--- src/rtl/xpt_sequencer.sv ---
// xpt_sequencer: M1 fetch T-state sequencer and execute-phase timer with wait states and HALT
module xpt_sequencer #(
  parameter int XPT_WIDTH = 5,
  parameter int FETCH_T = 4,
  parameter int WAIT_T = 1
) (
  input  logic                 clk,
  input  logic                 reset,
  input  logic                 step,
  input  logic                 wait_req,
  input  logic                 reset_xpt,
  input  logic                 set_cm1,
  input  logic                 halt_req,
  input  logic                 int_req,
  output logic [XPT_WIDTH-1:0] XPT,
  output logic [XPT_WIDTH-1:0] notXPT,
  output logic                 cm1,
  output logic [1:0]           tstate,
  output logic                 fetch_done,
  output logic                 halted,
  output logic                 xpt_overflow
);
  typedef enum logic [1:0] {FETCH, EXEC, HALT} state_t;
  localparam logic [1:0] T_LAST = 2'(FETCH_T - 1);
  localparam logic [1:0] T_WAIT = 2'(WAIT_T);
  localparam logic [XPT_WIDTH-1:0] XPT_MAX = '1;
  state_t state_q;
  logic [XPT_WIDTH-1:0] xpt_q, nxpt_q;
  logic [1:0] tstate_q;
  logic cm1_q, fetch_done_q, halted_q, ovf_q;
  always_ff @(posedge clk) begin
    if (reset) begin
      state_q <= FETCH;
      xpt_q <= '0;
      nxpt_q <= '1;
      tstate_q <= 2'd0;
      cm1_q <= 1'b1;
      fetch_done_q <= 1'b0;
      halted_q <= 1'b0;
      ovf_q <= 1'b0;
    end else begin
      fetch_done_q <= 1'b0;
      if (step && state_q == FETCH) begin
        if (!(tstate_q == T_WAIT && wait_req)) begin
          if (tstate_q == T_LAST) begin
            state_q <= EXEC;
            fetch_done_q <= 1'b1;
            xpt_q <= '0;
            nxpt_q <= '1;
            cm1_q <= 1'b0;
            tstate_q <= 2'd0;
          end else begin
            tstate_q <= tstate_q + 2'd1;
          end
        end
      end else if (step && state_q == EXEC && !wait_req) begin
        if (reset_xpt) begin
          xpt_q <= '0;
          nxpt_q <= '1;
          if (set_cm1) begin
            state_q <= FETCH;
            cm1_q <= 1'b1;
            tstate_q <= 2'd0;
          end else if (halt_req) begin
            state_q <= HALT;
            halted_q <= 1'b1;
          end
        end else if (xpt_q == XPT_MAX) begin
          ovf_q <= 1'b1;
        end else begin
          xpt_q <= xpt_q + 1'b1;
          nxpt_q <= ~(xpt_q + 1'b1);
        end
      end else if (step && state_q == HALT && int_req) begin
        state_q <= FETCH;
        halted_q <= 1'b0;
        cm1_q <= 1'b1;
      end
    end
  end
  assign XPT = xpt_q;
  assign notXPT = nxpt_q;
  assign cm1 = cm1_q;
  assign tstate = tstate_q;
  assign fetch_done = fetch_done_q;
  assign halted = halted_q;
  assign xpt_overflow = ovf_q;
endmodule
--- config.mk ---
export PLATFORM = ihp-sg13g2
export DESIGN_NAME = xpt_sequencer
export DESIGN_NICKNAME = d
export VERILOG_FILES = /design/src/rtl/xpt_sequencer.sv
export SDC_FILE = /design/constraint.sdc
export NUM_CORES = 1
export LEC_CHECK = 0
export BUFFER_PORTS_ARGS = -buffer_cell sg13g2_buf_2
export CAP_MARGIN = 20
export CORE_AREA = 18 18 81 84
export CTS_CLUSTER_DIAMETER = 100
export DETAILED_ROUTE_END_ITERATION = 7
export DIE_AREA = 0 0 99 102
export PLACE_DENSITY = 0.7
export SKIP_CTS_REPAIR_TIMING = 1
export SLEW_MARGIN = 20
export SYNTH_ARGS = -nofsm -noshare
export SYNTH_HDL_FRONTEND = slang
export SYNTH_SLANG_ARGS = --single-unit
export TNS_END_PERCENT = 30
--- constraint.sdc ---
create_clock -name clk -period 1.3 [get_ports clk]
set_clock_uncertainty 0.1 [all_clocks]
set_input_delay 0.26 -clock clk [delete_from_list [all_inputs] [get_ports clk]]
set_output_delay 0.26 -clock clk [all_outputs]
set_load 0.05 [all_outputs]
-- Yosys cells after proc, flatten, opt, wreduce, memory -nomap -nowiden
Cells that the tools add are included.
- add/sub/neg operators: 2
- equality and inequality tests: 14
- muxes and demuxes: 39
- bitwise operators: 3
- reduce and logical (&&, ||, !) cells: 20
- operator list (kind ; count):
    5-bit 2-to-1 mux ; 12
    2-bit 2-to-1 mux ; 14
    5-bit AND reduction ; 3
    1-bit 2-to-1 mux ; 13
    4-bit AND reduction ; 3
    3-bit != test (second input constant) ; 3
    2-bit != test (second input constant) ; 4
    2-bit nonzero test ; 4
    1-bit logical AND ; 6
    5-bit by 1-bit adder with 5-bit output (second input constant) ; 1
    5-bit == test (second input constant) ; 1
    5-bit NOT ; 1
    2-bit by 1-bit == test with 1-bit output (second input constant) ; 2
    2-bit == test (second input constant) ; 2
    4-bit != test (second input constant) ; 1
    3-bit nonzero test ; 1
    3-bit OR reduction ; 1
    2-bit by 1-bit adder with 2-bit output (second input constant) ; 1
    2-bit logical NOT ; 1
    2-bit by 1-bit != test with 1-bit output (second input constant) ; 1
    1-bit NOT ; 2
    1-bit logical NOT ; 1
- register bits after elaboration: 18
- input port bits: 8
- output and inout port bits: 16
- logic and storage cells: 86

-- Depth between registers and ports, before layout
Gate-level depths: netlist of run 1.
- depth after elaboration: 6
- mapped depth: 6
- gate-level depth less buffers: 5

-- Worst setup path after synthesis of run 1
No wires, ideal clock.
- path kind: register to register
- start: register xpt_q[0], in the netlist XPT[0]
- end: register nxpt_q[0], in the netlist notXPT[0]
- data arrival time: 1.146 ns
- slack: -0.065 ns
- stages on the path, launching flop included: 7
- cells stage by stage: dfrbpq_1 > and3_1 > nand3_1 > o21ai_1 > buf_4 > nand2b_1 > a21o_1
- cells in the longest elaborated chain, start to end: 6
- elaborated cells between the ends (all ways): 9
- those cells by class: 1 x add/sub; 2 x eq/ne; 4 x mux; 1 x bitwise; 1 x reduce/logical
- ends and longest elaborated chain (element ; line ; source):
    start: declaration ; 28 ; logic [XPT_WIDTH-1:0] xpt_q, nxpt_q;
    start signal: assignment ; 71 ; xpt_q <= xpt_q + 1'b1;
    5-bit by 1-bit adder with 5-bit output ; 72 ; nxpt_q <= ~(xpt_q + 1'b1);
    5-bit NOT ; 72 ;
    5-bit 2-to-1 mux ; 68 ; end else if (xpt_q == XPT_MAX) begin
    5-bit 2-to-1 mux ; 57 ; if (reset_xpt) begin
    5-bit 2-to-1 mux ; 56 ; end else if (step && state_q == EXEC && !wait_req) begin
    5-bit 2-to-1 mux ; 43 ; if (step && state_q == FETCH) begin
    end signal: assignment ; 72 ;
    end: declaration ; 28 ;
Parallel ways exist; a longest one is shown, timed or not. The select of a mux whose other input is x is not followed.
A chain may end at the register's enable or synchronous reset.

-- Worst setup path after layout of run 1
- start: register state_q[0]
- end: register xpt_q[2], in the netlist XPT[2]
- cells in the longest elaborated chain, start to end: 5
- elaborated cells between the ends (all ways): 11
- those cells by class: 4 x eq/ne; 1 x mux; 6 x reduce/logical
- ends and longest elaborated chain (element ; line ; source):
    start: declaration ; 27 ; state_t state_q;
    start signal: assignment ; 33 ; state_q <= FETCH;
    start signal: assignment ; 46 ; state_q <= EXEC;
    start signal: assignment ; 61 ; state_q <= FETCH;
    2-bit by 1-bit == test with 1-bit output ; 56 ;
    1-bit logical AND (2 in a row) ; 56 ;
    2-bit nonzero test (no source line) ; -- ;
    4-bit AND reduction (no source line) ; -- ;
Parallel ways exist; a longest one is shown, timed or not.

==> results of run 1 <==
stage by stage:
step,worst slack (ns),instances,util [%]
floorplan,0.0566,131,-
global placement,0.0506,165,54.3
detailed placement,0.0207,165,54.3
CTS,0.0756,173,55.8
global route,-0.00946,173,55.8
finish,0.0803,173,55.8
flip-flops by register name (all words and copies together), names as in the netlist:
register	flops
tstate	2
xpt_overflow	1
cm1	1
fetch_done	1
halted	1
state_q	2
notXPT	5
XPT	5
layout make-up:
cell class / count / area, um2
tie: 18 / 131
fill: 241 / 1770
timing repair buffer: 37 / 312
sequential: 18 / 887
clock inverter: 2 / 10.9
inverter: 10 / 54.4
clock buffer: 6 / 52.6
multi-input combinational: 82 / 791
layer usage:
layer / vias up / wire [um] / GRT usage [%]
Metal3: 12 / 1430 / 7.95
Metal4: 0 / 33 / 0
Metal5: - / 0 / 0
Metal1: 506 / - / -
Metal2: 407 / 1750 / 12.8
how the worst max path moves through the flow:
| stage | startpoint | endpoint | slack, ns | cells after the start |
|---|---|---|---|---|
| finish | state_q[0] | XPT[2] | 0.08 | 4 |
| detailed placement | wait_req | XPT[2] | 0.02 | 5 |
| global placement | wait_req | XPT[2] | 0.05 | 5 |
| global route | state_q[0] | XPT[2] | -0.009 | 4 |
| CTS | state_q[0] | XPT[2] | 0.08 | 4 |
| floorplan | tstate[1] | notXPT[1] | 0.06 | 6 |
cell usage in the layout, fill, tap and decap left out, drive strengths merged, types with 3 or more instances in the layout:
cell,n
buf,43
tiehi,18
dfrbpq,18
a21oi,15
inv,12
nand2,9
nor2,9
nand2b,7
o21ai,6
nor3,5
nor2b,4
and2,4
a221oi,4
nand3,3
a21o,3
power by group through the flow:
stage                     clock (uW)  sequential (uW)  combinational [uW]
final                            219              728                64.3
after global routing             253              726                72.3
after CTS                        225              727                63.4
after detailed placement           0              740                63.1
after global placement             0              740                61.3
after floorplan                    0              748                31.7
kinds of logic (layout without fill, tap and decap cells):
logic type                Yosys count  count (layout)  synth area share, %
xor gates and xnor gates            3               3                 2.47
DFF                                18              18                 50.0
other                               1              18                0.412
AOI/OAI and AO/OA                  30              30                 17.5
buffers and inverters              13              55                 4.73
and+or+nand+nor                    49              49                 24.9
critical path: stages (launching register included):
cell	delay [ns]
dfrbpq_1	0.27
nand2b_1	0.11
nor3_1	0.30
nand4_1	0.19
a21oi_1	0.11
==> impl_metrics.env, run 1 <==
export IMPL_yosysUniqueCellTypes=26
export IMPL_cts_root_buf="buf_2"
export IMPL_n_antenna_cell=0
export IMPL_hold_depth=2
export IMPL_routed_via_density=5.35
export IMPL_combPwrFrac_pct=6.4
export IMPL_coreArea_mm2=0.00401
export IMPL_hold_start="reset"
export IMPL_r2r_slack_ns=0.08
export IMPL_maxCapViolations=0
export IMPL_drive_above_1_share_pct=19.1
export IMPL_die_area_mm2=0.0101
export IMPL_drt_pass1_iter_count=4
export IMPL_crit_arrival_ns=1.18
export IMPL_synth_commonest_cells="18 x dfrbpq_1, 15 x a21oi_1, 10 x inv_1, 9 x nand2_1, 9 x nor2_1"
export IMPL_ios=24
export IMPL_gp_congestion=0.489
export IMPL_end_kind="register"
export IMPL_yosysSeqAreaShare_pct=50.0
export IMPL_taps=0
export IMPL_cts_tree="built"
export IMPL_worstSetupPathType="register to register"
export IMPL_yosysTopAreaCellShare_pct=50.0
export IMPL_fin_area_mm2=0.00224
export IMPL_fin_setup_tns_ns=0
export IMPL_synth_seq_cells=18
export IMPL_place_area_mm2=0.00218
export IMPL_power_switching_uw=175
export IMPL_worst_hold_slack_ns=0.0996
export IMPL_min_to="xpt_overflow"
export IMPL_status="complete, no violations"
export IMPL_syn_area_mm2=0.00176
export IMPL_die_height_um=102
export IMPL_rsz0062_at_grt="yes"
export IMPL_seqPwrFrac_pct=72.0
export IMPL_grt_max_degree=9
export IMPL_num_rows=17
export IMPL_clk_pin_slew_ns=0.07
export IMPL_fin_total_pwr_uw=1010
export IMPL_first_global_vias=991
export IMPL_drc=0
export IMPL_die_x_um=99
export IMPL_cts_sinks=18
export IMPL_dp_hpwl_um=2580
export IMPL_r2r_start="state_q[0]"
export IMPL_insertion_delay_ns=0.21
export IMPL_num_nets_final=180
export IMPL_power_density_mw_per_mm2=452
export IMPL_synthTopCellsByArea="dfrbpq_1 50%, a21oi_1 7.7%, nand2_1 3.7%"
export IMPL_critPathMaxFanout=7
export IMPL_hp_class="input port to register"
export IMPL_grt_overflow=0
export IMPL_numCtsBuffers=5
export IMPL_syn_area_per_cell_um2=15.5
export IMPL_syn2layout_area_growth_pct=27.0
export IMPL_wl_um=3210
export IMPL_intPower_uw=836
export IMPL_yosysTopAreaCell="dfrbpq_1"
export IMPL_setup_viol=0
export IMPL_relSlewSlack_pct=86.4
export IMPL_first_iter_violations=42
export IMPL_max_vdd_ir_drop_mv=2.56
export IMPL_clkPwrFrac_pct=21.7
export IMPL_yosys_warnings=1
export IMPL_track_usage_pct=5.07
export IMPL_wl_per_cell_um=18.5
export IMPL_drv_fanout=0
export IMPL_antenna_found_initial=0
export IMPL_slew_viol_final=0
export IMPL_ys_flop_type="dfrbpq_1"
export IMPL_place_port_buffers=23
export IMPL_synthCells=114
export IMPL_clockBufferDepth=2
export IMPL_yosysMostFrequentCell="dfrbpq_1"
export IMPL_vias=925
export IMPL_cts_htree_levels=2
export IMPL_min_period_over_period_pct=93.8
export IMPL_finalHoldViolCount=0
export IMPL_grt_pass1_wl_um=5590
export IMPL_swShare_pct=17.3
export IMPL_fin_crit_ns=1.22
export IMPL_timing_fmax_mhz=820
export IMPL_power_leakage_uw=0.117
export IMPL_r2r_end="XPT[2]"
export IMPL_drt_antenna_violating_nets=0
export IMPL_reg2reg_depth=4
export IMPL_cp_start_kind="register"
export IMPL_worst_pin_slew_ns=0.340
export IMPL_start_util_pct=44.0
export IMPL_worstPathRequired_ns=1.26
(Power assumes the default switching activity.)
==> run 2, diff against run 1 <==
--- a/config.mk
+++ b/config.mk
@@ -5,13 +5,13 @@
 export SDC_FILE = /design/constraint.sdc
 export NUM_CORES = 1
 export LEC_CHECK = 0
-export BUFFER_PORTS_ARGS = -buffer_cell sg13g2_buf_2
 export CAP_MARGIN = 20
 export CORE_AREA = 18 18 81 84
 export CTS_CLUSTER_DIAMETER = 100
 export DETAILED_ROUTE_END_ITERATION = 7
 export DIE_AREA = 0 0 99 102
-export PLACE_DENSITY = 0.7
+export DONT_BUFFER_PORTS = 1
+export PLACE_DENSITY = 0.65
 export SKIP_CTS_REPAIR_TIMING = 1
 export SLEW_MARGIN = 20
 export SYNTH_ARGS = -nofsm -noshare
==> constraint.sdc (replaced) <==
create_clock -name clk -period 1.08 [get_ports clk]
set_clock_uncertainty 0.1 [all_clocks]
set_input_delay 0.216 -clock clk [delete_from_list [all_inputs] [get_ports clk]]
set_output_delay 0.216 -clock clk [all_outputs]
set_load 0.05 [all_outputs]
==> run 2 against run 1 <==
Against the previous run:
- the flow now finishes with violations (fanout limit, setup timing)
- utilization grew 0.86 points
- non-clock buffer count shrank 6
- cell count shrank 3.5%
- register-to-register slack lost 0.10 ns
- first-iteration DRC count grew 52%
- critical path depth grew 2
- cell area grew 1.5%
- critical path type unchanged
- critical endpoint unchanged
- highest routed layer unchanged
==> impl_metrics.env, run 2 (synthesis gave the netlist of run 1 again) <==
export IMPL_final_util_pct=56.7
export IMPL_layout_commonest_cell="buf_1"
export IMPL_reg2reg_depth=6
export IMPL_vias=922
export IMPL_mostFrequentLayoutCells="22 x buf_1, 18 x tiehi, 13 x a21oi_1"
export IMPL_ios=24
export IMPL_setup_viol=3
export IMPL_die_height_um=102
export IMPL_die_x_um=99
export IMPL_combPwrFrac_pct=5.8
export IMPL_num_nets_final=174
export IMPL_r2r_start="state_q[1]"
export IMPL_power_leakage_uw=0.118
export IMPL_timing_fmax_mhz=905
export IMPL_grt_busiest_layer="Metal2"
export IMPL_r2r_slack_ns=-0.02
export IMPL_fin_crit_ns=1.10
export IMPL_power_density_mw_per_mm2=531
export IMPL_numCtsBuffers=5
export IMPL_min_period_over_period_pct=102
export IMPL_cts_root_buf="buf_2"
export IMPL_cts_tree="built"
export IMPL_place_area_mm2=0.00209
export IMPL_track_usage_pct=4.89
export IMPL_grt_use_metal4_pct=0
export IMPL_wl_um=3420
export IMPL_violations="fanout limit, setup timing"
export IMPL_wirelength_metal2_um=1860
export IMPL_r2r_end="XPT[2]"
export IMPL_drv_fanout=1
export IMPL_antenna_found_initial=0
export IMPL_intPower_uw=1010
export IMPL_power_switching_uw=201
export IMPL_crit_arrival_ns=1.06
export IMPL_taps=0
export IMPL_drive_above_1_share_pct=18.0
export IMPL_end_kind="register"
export IMPL_gp_congestion=0.456
export IMPL_grt_pass1_wl_um=5320
export IMPL_num_rows=17
export IMPL_use_metal2_pct=12.4
export IMPL_syn2layout_area_growth_pct=28.9
export IMPL_status="finished with violations"
export IMPL_cts_htree_levels=2
export IMPL_start_util_pct=44.0
export IMPL_relSlewSlack_pct=87.6
export IMPL_place_port_buffers=0
export IMPL_wl_metal3_um=1450
export IMPL_seqPwrFrac_pct=72.8
export IMPL_worstPathRequired_ns=1.03
export IMPL_critPathMaxFanout=5
export IMPL_fin_area_mm2=0.00227
export IMPL_die_area_mm2=0.0101
export IMPL_grt_overflow=0
export IMPL_coreArea_mm2=0.00401
export IMPL_cts_sinks=18
export IMPL_max_vdd_ir_drop_mv=3.10
export IMPL_clk_pin_slew_ns=0.05
export IMPL_clkPwrFrac_pct=21.4
export IMPL_hold_start="reset"
export IMPL_insertion_delay_ns=0.20
export IMPL_use_metal3_pct=7.66
export IMPL_n_antenna_cell=0
export IMPL_routed_via_density=5.52
export IMPL_worstSetupPathType="register to register"
export IMPL_cp_start_kind="register"
export IMPL_first_global_vias=915
export IMPL_worst_pin_slew_ns=0.311
export IMPL_route_metal4_wl_um=111
export IMPL_first_iter_violations=64
export IMPL_dp_hpwl_um=2530
export IMPL_layout_setup_ws_ns=-0.0245
export IMPL_wl_per_cell_um=20.5
export IMPL_drt_pass1_iter_count=4
export IMPL_rsz0062_at_grt="yes"
export IMPL_min_to="notXPT[0]"
export IMPL_clockBufferDepth=2
export IMPL_hp_class="input port to register"
export IMPL_drt_antenna_violating_nets=0
export IMPL_worst_hold_slack_ns=0.0273
export IMPL_maxCapViolations=0
export IMPL_swShare_pct=16.7
export IMPL_finalHoldViolCount=0
export IMPL_drc=0
export IMPL_slew_viol_final=0
export IMPL_grt_max_degree=21
export IMPL_hold_depth=1
[run 2: cell types whose count changed in the layout (fill, tap and decap cells not counted), sizes merged]
cell	before	now
buf	43	36
dlygate4sd3	0	1
[run 2: through the flow]
step	setup WS, ns	power (uW)	setup TNS, ns	instances
after global placement	0.00726	948	0	156
after floorplan	-0.163	939	-0.897	131
final	-0.0245	1210	-0.0433	167
after CTS	-0.0178	1200	-0.0358	164
after global routing	-0.110	1250	-0.903	167
after detailed placement	-0.00133	950	-0.00133	156
[run 2: power groups by stage]
stage	Clock, uW	Sequential [uW]	Combinational [uW]
floorplan	0	900	38.1
global placement	0	892	56.1
detailed placement	0	893	57.3
CTS	266	878	57.4
global route	297	877	77.6
finish	258	879	69.8
[run 2: routing by layer]
layer	vias to the layer above	part of all wire, %
Metal5	-	0
Metal4	0	3.2
Metal3	26	42
Metal2	404	54
Metal1	492	-
[run 2: worst max-delay path, stage by stage, from the launching register on]
cell and delay [ns]:
dfrbpq_1 0.19, nand2b_2 0.13, buf_1 0.11, nor3_2 0.10, buf_2 0.12, nand4_1 0.12
a21oi_1 0.09
[run 2: layout make-up]
class                      count  area, um2
inverter                      10       54.4
multi-input combinational     82        853
clock inverter                 2       10.9
fill                         230       1740
clock buffer                   6       52.6
timing repair buffer          31        279
sequential                    18        893
tie                           18        131
[run 2: worst max path at each step]
stage | endpoint | slack, ns | start
after global placement | notXPT[1] | 0.007 | state_q[1]
final | XPT[2] | -0.02 | state_q[1]
after global routing | notXPT[2] | -0.11 | state_q[1]
after detailed placement | notXPT[2] | -0.001 | state_q[1]
after CTS | notXPT[2] | -0.02 | state_q[1]
after floorplan | notXPT[0] | -0.16 | XPT[0]
==> run 3, diff against run 2 <==
--- a/config.mk
+++ b/config.mk
@@ -5,6 +5,7 @@
 export SDC_FILE = /design/constraint.sdc
 export NUM_CORES = 1
 export LEC_CHECK = 0
+export ABC_AREA = 1
 export CAP_MARGIN = 20
 export CORE_AREA = 18 18 81 84
 export CTS_CLUSTER_DIAMETER = 100
==> run 3 against run 2 <==
Against the previous run:
- the flow finishes with violations (setup timing)
- sequential share of layout area is 1.7 points higher
- count of clock-buffer cells in the layout stayed put
- wire length is 4.8% lower
- cell area is 4.2% lower
- utilization is 2.4 points lower
- first-iteration DRC count is 52% lower
- combinational power is 73% higher
- worst setup slack worse by 0.0045 ns
- largest cell class unchanged
- flip-flop and latch count stayed put
==> impl_metrics.env, run 3 <==
export IMPL_wl_um=3260
export IMPL_multi_input_area_um2=818
export IMPL_drc=0
export IMPL_fillers=240
export IMPL_yosys_warnings=1
export IMPL_clk_pin_slew_ns=0.05
export IMPL_min_period_over_period_pct=103
export IMPL_ff_latch_area_um2=893
export IMPL_path_cells="nor3_2 -> nor2_2 -> nand2_2 -> buf_1 -> nand3_1 -> nand2_1 -> nor2_2"
export IMPL_start_util_pct=44.0
export IMPL_violations="setup timing"
export IMPL_routed_via_density=5.05
export IMPL_die_x_um=99
export IMPL_critPathBufInv=1
export IMPL_clockBufferDepth=2
export IMPL_die_area_mm2=0.0101
export IMPL_ios=24
export IMPL_first_iter_violations=31
export IMPL_grt_overflow=0
export IMPL_dp_cells=148
export IMPL_track_usage_pct=4.52
export IMPL_grt_pass1_wl_um=4830
export IMPL_synth_seq_cells=18
export IMPL_yosysUniqueCellTypes=19
export IMPL_synth_commonest_cells="26 x nand2_1, 18 x dfrbpq_1, 18 x nand3_1, 11 x nor2_1, 8 x inv_1"
export IMPL_timing_fmax_mhz=902
export IMPL_ys_flop_type="dfrbpq_1"
export IMPL_num_rows=17
export IMPL_layout_setup_ws_ns=-0.0290
export IMPL_die_height_um=102
export IMPL_syn_area_mm2=0.00176
export IMPL_gp_congestion=0.474
export IMPL_wirelength_metal2_um=1740
export IMPL_hp_class="input port to register"
export IMPL_drt_antenna_violating_nets=0
export IMPL_slew_viol_final=0
export IMPL_cts_htree_levels=2
export IMPL_vias=864
export IMPL_worst_pin_slew_ns=0.274
export IMPL_synthTopCellsByArea="dfrbpq_1 50%, nand2_1 11%, nand3_1 9.3%"
export IMPL_cts_sinks=18
export IMPL_max_vdd_ir_drop_mv=4.08
export IMPL_rsz0062_at_grt="yes"
export IMPL_finalHoldViolCount=0
export IMPL_worstPathRequired_ns=1.06
export IMPL_taps=0
export IMPL_first_global_vias=848
export IMPL_yosysSeqAreaShare_pct=50.0
export IMPL_yosysTopAreaCell="dfrbpq_1"
export IMPL_mostFrequentLayoutCells="26 x nand2_1, 26 x buf_1, 18 x tiehi, 18 x nand3_1, 12 x dfrbpq_1"
export IMPL_cp_start_kind="register"
export IMPL_coreArea_mm2=0.00401
export IMPL_r2r_slack_ns=-0.03
export IMPL_crit_slowest_cell="dfrbpq_2"
export IMPL_power_leakage_uw=0.121
export IMPL_maxCapViolations=0
export IMPL_place_port_buffers=0
export IMPL_syn_area_per_cell_um2=14.7
export IMPL_end_kind="register"
export IMPL_fin_setup_tns_ns=-0.0290
export IMPL_relSlewSlack_pct=89.1
export IMPL_num_nets_final=178
export IMPL_worst_hold_slack_ns=0.0517
export IMPL_critPathMaxFanout=5
export IMPL_crit_arrival_ns=1.09
export IMPL_cp_top_family="simple AND/OR/NAND/NOR gates"
export IMPL_antenna_found_initial=0
export IMPL_wl_per_cell_um=19.1
export IMPL_status="finished with violations"
export IMPL_yosysTopAreaCellShare_pct=50.0
export IMPL_wl_metal3_um=1460
export IMPL_cts_tree="built"
export IMPL_dp_hpwl_um=2420
export IMPL_cpPeakStageDelay_ns=0.20
export IMPL_drive_above_1_share_pct=18.7
export IMPL_insertion_delay_ns=0.19
export IMPL_n_antenna_cell=0
export IMPL_drv_fanout=0
export IMPL_instances_no_fill=171
export IMPL_setup_viol=1
export IMPL_cts_root_buf="buf_2"
export IMPL_fin_crit_ns=1.11
export IMPL_place_ws_ns=-0.0366
export IMPL_grt_max_degree=8
export IMPL_route_metal4_wl_um=59
export IMPL_yosysMostFrequentCell="nand2_1"
export IMPL_numCtsBuffers=5
export IMPL_worstSetupPathType="register to register"
export IMPL_drt_pass1_iter_count=4
export IMPL_syn2layout_area_growth_pct=23.5
export IMPL_cpMostUsedCell="nor2_2"
export IMPL_synthCells=120
export IMPL_power_density_mw_per_mm2=594
-- run 3: changes by cell type after synthesis, sizes merged, moves of 2 or more --
cell    previous run  this run
o21ai              6         2
a21o               3         0
buf                3         1
nor4               2         0
and2               4         1
nor3               5         2
a22oi              2         0
a21oi             15         7
nand3              3        18
nor2               9        18
nand2              9        29
a221oi             4         0
-- run 3: path summary, 6_finish.rpt --
path               from        end  cells after the start
min               reset  notXPT[4]                      2
max          state_q[0]     XPT[2]                      7
min reg2reg      halted     halted                      2
max reg2reg  state_q[0]     XPT[2]                      7
-- run 3: cell families after synthesis --
family          count (synthesis)  share of synthesized area, %
flops                          18                          50.0
xor+xnor                        1                         0.823
compound gates                  9                          4.63
other cells                     1                         0.412
buf+inv                        11                          4.12
simple gates                   80                          40.0
-- run 3: per-stage QoR --
step	area [um2]	power (uW)	util, %
6_report	2180	1290	54.3
2_1_floorplan	1890	1020	-
3_5_place_dp	1970	1040	49.2
4_1_cts	2040	1290	50.8
3_3_place_gp	1970	1040	49.2
5_1_grt	2180	1350	54.3
-- run 3: layer usage --
metal / track usage [%] / share of wire [%] / up-vias
Metal1: - / - / 480
Metal2: 10.7 / 53 / 372
Metal3: 7.62 / 45 / 12
Metal4: 0 / 1.8 / 0
Metal5: 0 / 0 / -
-- run 3: layout make-up --
cell class              count  share of cell area (%)
flip-flops and latches     18                    41.0
multi-input cells          90                    37.6
repair buffers             27                    9.50
tie cells                  18                    6.00
inverters                  10                    3.00
clock buffers               6                    2.42
clock inverters             2                   0.500
-- run 3: worst register-to-register path, stage delays in order (launching register included) --
cell and delay [ns]:
dfrbpq_2 0.20, nor3_2 0.17, nor2_2 0.12, nand2_2 0.07, buf_1 0.08, nand3_1 0.13
nand2_1 0.09, nor2_2 0.03
-- run 3: power breakdown --
| part | switching, uW | internal, uW |
|---|---|---|
| clock | 145 | 108 |
| sequential | 22.6 | 899 |
| combinational | 78.0 | 42.8 |
